### config.mk
export PLATFORM = ihp-sg13g2
export DESIGN_NAME = ir_fetch_unit
export DESIGN_NICKNAME = d
export VERILOG_FILES = /design/src/rtl/ir_fetch_unit.sv
export SDC_FILE = /design/constraint.sdc
export NUM_CORES = 1
export LEC_CHECK = 0
export BUFFER_PORTS_ARGS = -buffer_cell sg13g2_buf_4
export CORE_UTILIZATION = 35
export DETAILED_ROUTE_END_ITERATION = 10
export HOLD_SLACK_MARGIN = 0.02
export PLACE_DENSITY = 0.74
export SYNTH_ARGS = -nofsm -noshare
export SYNTH_HDL_FRONTEND = slang
export SYNTH_SLANG_ARGS = --single-unit
### constraint.sdc
create_clock -name clk -period 1.25 [get_ports clk]
set_clock_uncertainty 0.15 [all_clocks]
set_input_delay 0.0625 -clock clk [delete_from_list [all_inputs] [get_ports clk]]
set_output_delay 0.0625 -clock clk [all_outputs]
set_load 0.03 [all_outputs]
### src/rtl/ir_fetch_unit.sv
// Instruction fetch and instruction register stage for a multicycle CPU.
// Issues one memory read per fetch and holds the returned word until the next fetch.
module ir_fetch_unit #(
   parameter int unsigned MAX_WAIT = 15,
   parameter int unsigned CNT_W    = 8
) (
   input  logic        clk,
   input  logic        rst_n,
   input  logic        fetch_req,
   input  logic [31:0] pc_in,
   input  logic        flush,
   output logic        mem_rd_req,
   output logic [31:0] mem_addr,
   input  logic        mem_ack,
   input  logic [31:0] mem_rdata,
   output logic [31:0] ir_out,
   output logic        ir_valid,
   output logic        fetch_busy,
   output logic        fetch_err,
   output logic [5:0]  opcode,
   output logic [4:0]  rs,
   output logic [4:0]  rt,
   output logic [4:0]  rd,
   output logic [4:0]  shamt,
   output logic [5:0]  funct,
   output logic [15:0] imm_16,
   output logic [25:0] jaddr_26
);

   typedef enum logic {IDLE = 1'b0, BUSY = 1'b1} state_t;

   state_t           state, state_nx;
   logic [CNT_W-1:0] wait_cnt, cnt_nx;
   logic [31:0]      ir_nx, addr_nx;
   logic             req_nx, valid_nx, err_nx;

   always_ff @(posedge clk or negedge rst_n) begin
      if (!rst_n) begin
         state      <= IDLE;
         wait_cnt   <= '0;
         ir_out     <= '0;
         mem_addr   <= '0;
         mem_rd_req <= 1'b0;
         ir_valid   <= 1'b0;
         fetch_err  <= 1'b0;
      end else begin
         state      <= state_nx;
         wait_cnt   <= cnt_nx;
         ir_out     <= ir_nx;
         mem_addr   <= addr_nx;
         mem_rd_req <= req_nx;
         ir_valid   <= valid_nx;
         fetch_err  <= err_nx;
      end
   end

   always_comb begin
      state_nx = state;
      cnt_nx   = wait_cnt;
      ir_nx    = ir_out;
      addr_nx  = mem_addr;
      req_nx   = mem_rd_req;
      valid_nx = 1'b0;
      err_nx   = fetch_err;
      unique case (state)
         IDLE: begin
            req_nx = 1'b0;
            if (fetch_req) begin
               err_nx = 1'b0;
               if (pc_in[1:0] != 2'b00) begin
                  err_nx = 1'b1;
               end else begin
                  addr_nx  = pc_in;
                  req_nx   = 1'b1;
                  cnt_nx   = '0;
                  state_nx = BUSY;
               end
            end
         end
         BUSY: begin
            // Flush outranks a same-cycle ack, which outranks the timeout.
            if (flush) begin
               req_nx   = 1'b0;
               state_nx = IDLE;
            end else if (mem_ack) begin
               ir_nx    = mem_rdata;
               valid_nx = 1'b1;
               req_nx   = 1'b0;
               state_nx = IDLE;
            end else if (wait_cnt == CNT_W'(MAX_WAIT)) begin
               err_nx   = 1'b1;
               req_nx   = 1'b0;
               state_nx = IDLE;
            end else begin
               cnt_nx = wait_cnt + 1'b1;
            end
         end
         default: state_nx = IDLE;
      endcase
   end

   assign fetch_busy = (state == BUSY);

   assign opcode   = ir_out[31:26];
   assign rs       = ir_out[25:21];
   assign rt       = ir_out[20:16];
   assign rd       = ir_out[15:11];
   assign shamt    = ir_out[10:6];
   assign funct    = ir_out[5:0];
   assign imm_16   = ir_out[15:0];
   assign jaddr_26 = ir_out[25:0];

endmodule
# Word level (Yosys, flattened, before mapping)
# Index checks and enable logic that the tools add are counted.
dict set report totals {
  memories 0
  latch_bits 0
  ramBits 0
  wordCells 49
  mem_bits_ro 0
  out_inout_bits 142
  register_bits 76
  in_bits 69
}
dict set report op_classes {
  n_mul 0
  eq_ne 8
  n_addsub 1
  n_lt_le_gt_ge 0
  div_mod_pow 0
  shift 0
  n_reduce_logical 5
  n_mux 25
  bitwise_logic 3
}
# op count
set ops {}
lappend ops {{8-bit two-way mux} 5}
lappend ops {{1-bit two-way mux} 16}
lappend ops {{8-bit one-hot mux with 2 select lines} 1}
lappend ops {{2-bit inequality test, second input constant} 5}
lappend ops {{8-bit by 1-bit adder with 8-bit output, second input constant} 1}
lappend ops {{8-bit by 4-bit equality test with 1-bit output, second input constant} 1}
lappend ops {{1-bit one-hot mux with 2 select lines} 3}
lappend ops {{3-bit AND reduction} 2}
lappend ops {{5-bit AND reduction} 1}
lappend ops {{4-bit by 3-bit inequality test with 1-bit output, second input constant} 1}
lappend ops {{4-bit AND reduction} 1}
lappend ops {{1-bit inverter} 3}
lappend ops {{2-bit by 1-bit inequality test with 1-bit output, second input constant} 1}
lappend ops {{2-bit nonzero test} 1}

# Depth between registers and ports, before layout
# Gate-level depths: netlist of the first run.
dict set report depth {
  depth_word 5
  mapped_depth 6
}

# Least setup slack after synthesis of the first run
# No wires, ideal clock.
dict set report synth_timing {
  kind {reg-to-reg}
  start {register state, in the netlist fetch_busy}
  end {register wait_cnt[5]}
  t_required_ns 0.973
  stages_incl_launch_ff 6
  slack_ns 0.128
  path_buffers 1
  arrival_time_ns 0.845
  setup_ns 0.127
  cell_sequence {dfrbpq_1 -> buf_8 -> nand2b_1 -> nor2_1 -> nand4_1 -> o21ai_1}
}
dict set report synth_between {
  elab_chain_len 3
  elab_cells_between_ends 8
  classes_between {eq/ne: 5; mux: 1; bitwise: 1; reduce/logical: 1}
}
# element line_no
set synth_rtl {}
lappend synth_rtl {{from (decl)} 32} ;# state_t state, state_nx;
lappend synth_rtl {{from (signal assigned)} 47} ;# state <= state_nx;
lappend synth_rtl {{1-bit inverter (no source line)} n/a}
lappend synth_rtl {{2-bit inequality test (no source line)} n/a}
lappend synth_rtl {{5-bit AND reduction (no source line)} n/a}
lappend synth_rtl {{to (signal assigned)} 48} ;# wait_cnt <= cnt_nx;
lappend synth_rtl {{to (decl)} 33} ;# logic [CNT_W-1:0] wait_cnt, cnt_nx;
# Parallel ways exist; a longest one is shown, timed or not.
# A chain may end at the register's enable or synchronous reset.

# Worst setup path after layout of the first run
dict set report layout_timing {
  start {register state, in the netlist fetch_busy}
  end {register mem_addr[24]}
}
dict set report layout_between {
  elab_chain_len 2
}
# element line_no
set layout_rtl {}
lappend layout_rtl {{1-bit inverter (no source line)} n/a}
lappend layout_rtl {{3-bit AND reduction (no source line)} n/a}
lappend layout_rtl {{to (signal assigned)} 50} ;# mem_addr <= addr_nx;
lappend layout_rtl {{to (decl)} 13} ;# output logic [31:0] mem_addr,
# Every way passes these cells.

==> impl_metrics.json, run 1 <==
{
  "p_int_mw": 6.48,
  "path_clk_slew_ns": 0.03,
  "die_w_um": 167,
  "seqPwrFrac_pct": 47.8,
  "firstDrtPassIters": 4,
  "synth_common_cells": "dfrbpq_1 (76), buf_1 (74), mux2_1 (62), o21ai_1 (11), inv_1 (9)",
  "dpl_worst_slack_ns": 0.0666,
  "wl_metal4_um": 59,
  "p_clk_share_pct": 17.6,
  "slew_headroom_pct": 89.6,
  "hold_viol": 0,
  "grt_pass1_wl_mm": 23.8,
  "drt-metal2-wl_mm": 9.51,
  "die-area_um2": 27800,
  "cts_max_path_buffers": 2,
  "drv_fanout": 1,
  "grt_overflow_total": 0,
  "routabilityCongestion": 0.598,
  "dp.final_hpwl_mm": 12.0,
  "cp.required_ns": 1.31,
  "die_h_um": 167,
  "syn_to_final_growth_pct": 68.5,
  "root_buffer": "buf_4",
  "row_count": 34,
  "numPortBuffers": 210,
  "start_kind": "register",
  "fillers": 790,
  "maxCapViolCount": 0,
  "p_leak_nw": 536,
  "cts_sinks": 76,
  "period_needed_ns": 1.16,
  "tns_ns": 0,
  "cts_tree": "built",
  "crit_chain": "nand3b_1, buf_1, buf_2, mux2_1",
  "cp_slowest_cell": "dfrbpq_1",
  "synth_top_area_cell": "dfrbpq_1",
  "max_stage_delay_ns": 0.24,
  "grt_max_degree": 17,
  "min_path_type": "input pin to register",
  "synth_seq_area_share_pct": 61.3,
  "synth-main-ff-cell": "dfrbpq_1",
  "antenna_found_initial": 0,
  "grtUsageTotal_pct": 7.81,
  "synth_most_common_cell": "dfrbpq_1",
  "synth_cell_type_count": 25,
  "antenna_left": 0,
  "routed_wl_mm": 16.0,
  "fin_crit_sh_pct": 93.0,
  "ys_seq_elements": 76,
  "ios": 211,
  "rsz0062_at_grt": "no",
  "path_buf_inv": 2,
  "first_global_vias": 2928,
  "syn_nets": 351,
  "layout_setup_ws_ns": 0.0880,
  "synth_area_leaders": "dfrbpq_1 (61%), mux2_1 (19%), buf_1 (8.8%), o21ai_1 (1.6%), buf_4 (1.4%)",
  "detail_route.iter0.violations": 105,
  "yosysWarnings": 1,
  "cts.htree.levels": 4,
  "final_area_um2": 10200,
  "path_delay_family": "buffers and inverters",
  "avgViaCountPerCell": 5.16,
  "p_sw_mw": 2.59,
  "ir_drop_mv": 10.2,
  "end_kind": "register",
  "syn-cell-area_um2": 6080,
  "tap_cells": 0,
  "wl_per_cell_um": 30.2,
  "synthCells": 282,
  "p_total_mw": 9.08,
  "violations": "fanout limit",
  "start_util_pct": 36.1,
  "num_vias": 2727,
  "status": "finished, violations left",
  "worstMarginPinSlew_ns": 0.261,
  "slew_violations": 0,
  "critical_path.max_fanout": 8,
  "clk_latency_ns": 0.33,
  "worstPathArrival_ns": 1.22,
  "post-route-drc-count": 0,
  "drive_gt1_share_pct": 46.2,
  "critPathKind": "register to register",
  "post_dp_cell_area_um2": 8700,
  "power.density_nw_per_um2": 887,
  "fmax_mhz": 861,
  "wl_metal3_mm": 6.39,
  "coreArea_um2": 16800,
  "switching_share_pct": 28.6,
  "synth_area_per_cell_um2": 21.5,
  "synth_top_cell_area_share_pct": 61.3,
  "combPwrFrac_pct": 34.7,
  "cts_buffers": 17,
  "setup_viol": 0,
  "fin_nets": 595,
  "diodes": 0
}
==> sequential cells by signal, indices dropped and copies added (netlist names) <==
name	count
wait_cnt	8
mem_addr	32
ir_out	32
ir_valid	1
fetch_busy	1
mem_rd_req	1
fetch_err	1
==> worst paths after layout <==
path,start,endpoint,slack [ns],cells past startpoint
setup / recovery,fetch_busy$_DFF_PN0_,mem_addr[24]$_DFFE_PN0P_,0.09,4
max in group asynchronous,rst_n,ir_out[19]$_DFFE_PN0P_,0.40,4
min in group asynchronous,rst_n,mem_addr[19]$_DFFE_PN0P_,0.17,2
setup reg to reg,fetch_busy$_DFF_PN0_,mem_addr[24]$_DFFE_PN0P_,0.09,4
hold reg to reg,mem_addr[0]$_DFFE_PN0P_,mem_addr[0]$_DFFE_PN0P_,0.13,1
hold / removal,pc_in[1],mem_rd_req$_DFFE_PN0P_,0.03,5
==> timing repair <==
action | in CTS | in global routing
hold buffers | 67 | 0
endpoints found under the setup margin | 0 | 12
setup buffers | 0 | 2
gates resized for setup | 0 | 1
endpoints found under the hold margin | 95 | 0
==> per-layer routing <==
metal	share of wire, %	vias up	global-route usage [%]
Metal2	60	1275	21.5
Metal4	0.37	0	0
Metal5	0	-	0
Metal1	-	1438	-
Metal3	40	14	11.0
==> power groups by stage <==
stage / clock network [mW] / registers (mW) / logic [mW]
2_1_floorplan: 0 / 4.68 / 1.22
3_3_place_gp: 0 / 4.35 / 2.99
3_5_place_dp: 0 / 4.37 / 3.01
4_1_cts: 1.63 / 4.34 / 3.15
5_1_grt: 1.74 / 4.40 / 3.27
6_report: 1.60 / 4.34 / 3.15
==> cell families (layout without fill, tap and decap cells) <==
| logic type | after synthesis | in the layout | share of synthesized area, % |
|---|---|---|---|
| buf+inv | 91 | 337 | 11.6 |
| compound gates | 18 | 18 | 2.80 |
| simple gates | 35 | 35 | 5.79 |
| flops | 76 | 76 | 61.3 |
| mux | 62 | 62 | 18.5 |
==> worst min-delay path, cell delays in order <==
cell and delay (ns):
buf_4 0.06, nor2_1 0.05, nand3b_1 0.07, buf_1 0.15, o21ai_1 0.07
==> layout by cell type, fill, tap and decap left out, drive strengths merged, types with 4 or more instances in the layout <==
master       netlist  routed
a22oi              4       4
nand3              5       5
nand2              4       4
dfrbpq            76      76
mux2              62      62
nor2               5       5
inv                9      13
buf               82     257
dlygate4sd3        0      67
o21ai             11      11
and2               5       5
==> area by class of cell <==
cell class,instances,area [um^2],area share (%)
clock buffers,17,392,3.83
clock inverters,4,21.8,0.213
repair buffers,307,4400,43.0
flip-flops and latches,76,3720,36.4
inverters,9,49.0,0.478
multi-input cells,115,1650,16.1
==> through the flow <==
stage | hold slack [ns] | utilization, % | cells
floorplan | 0.00951 | - | 282
global placement | 0.107 | 51.6 | 438
detailed placement | 0.108 | 51.6 | 438
CTS | 0.0300 | 60.6 | 526
global route | 0.0464 | 60.8 | 528
finish | 0.0305 | 60.8 | 528
(Power assumes the default switching activity.)
==> inputs of run 2 (changes only) <==
Settings changed: CORE_ASPECT_RATIO set to 0.6.
==> impl_metrics.json, run 2 (synthesis gave the netlist of run 1 again) <==
{
  "tap_cells": 0,
  "antenna_left": 0,
  "final_common_cell": "buf_4",
  "p_int_mw": 7.49,
  "cts_setup_buffers": 0,
  "firstDrtPassIters": 4,
  "grt_overflow_total": 0,
  "cp.required_ns": 1.27,
  "p_total_mw": 10.3,
  "drt-metal2-wl_mm": 8.81,
  "grt_max_degree": 17,
  "p_sw_mw": 2.77,
  "cts.htree.levels": 4,
  "setup_viol": 1,
  "syn_to_final_growth_pct": 75.9,
  "status": "finished, violations left",
  "grtUsageTotal_pct": 7.97,
  "root_buffer": "buf_8",
  "fin_crit_sh_pct": 101,
  "critPathKind": "register to register",
  "fin_nets": 597,
  "tns_ns": -0.0109,
  "dp.final_hpwl_mm": 12.1,
  "mostFrequentLayoutCells": "buf_4 (214), dfrbpq_1 (75), dlygate4sd3_1 (74), mux2_1 (62), buf_16 (16)",
  "layout_setup_ws_ns": -0.0109,
  "cts_tree": "built",
  "die-area_um2": 28100,
  "violations": "fanout limit, setup timing",
  "hold_viol": 0,
  "diodes": 0,
  "worstPathArrival_ns": 1.28,
  "worstMarginPinSlew_ns": 0.291,
  "detail_route.iter0.violations": 131,
  "first_global_vias": 3140,
  "crit_chain": "nand3b_1, buf_4, mux2_1, dlygate4sd3_1",
  "row_count": 26,
  "wl_metal4_um": 64,
  "max_stage_delay_ns": 0.40,
  "period_needed_ns": 1.26,
  "switching_share_pct": 27.0,
  "slew_headroom_pct": 88.4,
  "die_w_um": 205,
  "p_clk_share_pct": 26.4,
  "fmax_mhz": 793,
  "seqPwrFrac_pct": 42.3,
  "cts_buffers": 17,
  "min_path_type": "input pin to register",
  "rsz0062_at_grt": "yes",
  "ir_drop_mv": 12.4,
  "cts_max_path_buffers": 2,
  "num_vias": 2739,
  "die_h_um": 137,
  "routed_wl_mm": 16.7,
  "drive_gt1_share_pct": 46.2,
  "grt_pass1_wl_mm": 24.7,
  "wl_per_cell_um": 31.5,
  "clk_latency_ns": 0.29,
  "fillers": 731,
  "cts_sinks": 76,
  "reg.largest.list": "ir_out (32), mem_addr (32), wait_cnt (8)",
  "critical_path.max_fanout": 8,
  "register_area_um2": 3720,
  "wl_metal3_mm": 7.83,
  "avgViaCountPerCell": 5.17,
  "coreArea_um2": 16700,
  "multi_input_area_um2": 1650,
  "p_leak_nw": 507,
  "end_kind": "register",
  "slew_violations": 0,
  "final_util_pct": 64.2,
  "numPortBuffers": 210,
  "start_kind": "register",
  "start_util_pct": 36.5,
  "power.density_nw_per_um2": 960,
  "path_clk_slew_ns": 0.03,
  "combPwrFrac_pct": 31.3,
  "drv_fanout": 1,
  "maxCapViolCount": 0,
  "post-route-drc-count": 0,
  "antenna_found_initial": 0,
  "routabilityCongestion": 0.601,
  "ios": 211,
  "cp_slowest_cell": "dlygate4sd3_1"
}
run 2: cell count changes in the layout (fill, tap and decap cells not counted), sizes merged:
cell         change
buf              -5
dlygate4sd3      +7
run 2: final cells by class:
class | instances | share of cell area [%]
timing repair buffer | 309 | 42.1
inverter | 9 | 0.458
sequential | 76 | 34.9
clock inverter | 4 | 0.204
multi-input combinational | 115 | 15.4
clock buffer | 17 | 7.01
run 2: power groups by stage:
stage	combinational, mW	sequential (mW)	clock [mW]
after floorplan	1.22	4.68	0
after global placement	3.00	4.34	0
after detailed placement	3.01	4.35	0
after CTS	3.21	4.34	2.75
after global routing	3.35	4.41	2.85
final	3.21	4.34	2.70
run 2: layer usage:
layer   vias up  track usage [%]  part of all wire, %
Metal2     1269             18.8                   53
Metal3       20             13.5                   47
Metal5        -                0                0.048
Metal1     1448                -                    -
Metal4        2           0.0939                 0.38
run 2: worst paths after layout:
kind	start	cells past startpoint	to	slack [ns]
setup / recovery	fetch_busy$_DFF_PN0_	4	mem_addr[4]$_DFFE_PN0P_	-0.01
hold / removal	pc_in[1]	5	mem_addr[6]$_DFFE_PN0P_	0.11
setup reg to reg	fetch_busy$_DFF_PN0_	4	mem_addr[4]$_DFFE_PN0P_	-0.01
hold reg to reg	mem_addr[0]$_DFFE_PN0P_	1	mem_addr[0]$_DFFE_PN0P_	0.13
max in group asynchronous	rst_n	4	ir_out[23]$_DFFE_PN0P_	0.36
min in group asynchronous	rst_n	2	ir_out[13]$_DFFE_PN0P_	0.22
run 2: repair_timing:
| action | CTS | global route |
|---|---|---|
| hold buffers | 74 | 0 |
| endpoints found under the setup margin | 0 | 7 |
| endpoints found under the hold margin | 85 | 0 |
| resized for setup | 0 | 1 |
run 2: through the flow:
| stage | setup slack (ns) | cells | hold WS, ns | area [um^2] |
|---|---|---|---|---|
| CTS | 0.0156 | 530 | 0.0895 | 10700 |
| global placement | 0.154 | 435 | 0.107 | 8710 |
| floorplan | 0.128 | 282 | 0.00951 | 6080 |
| finish | -0.0109 | 530 | 0.111 | 10700 |
| detailed placement | 0.110 | 435 | 0.108 | 8710 |
| global route | -0.0215 | 530 | 0.120 | 10700 |
run 2: worst max-delay path, delay by kind of cell, from the launching register on:
family        cells  cell delay (ns)
flops             1             0.19
mux               1             0.14
buf+inv           2             0.53
simple gates      1             0.13
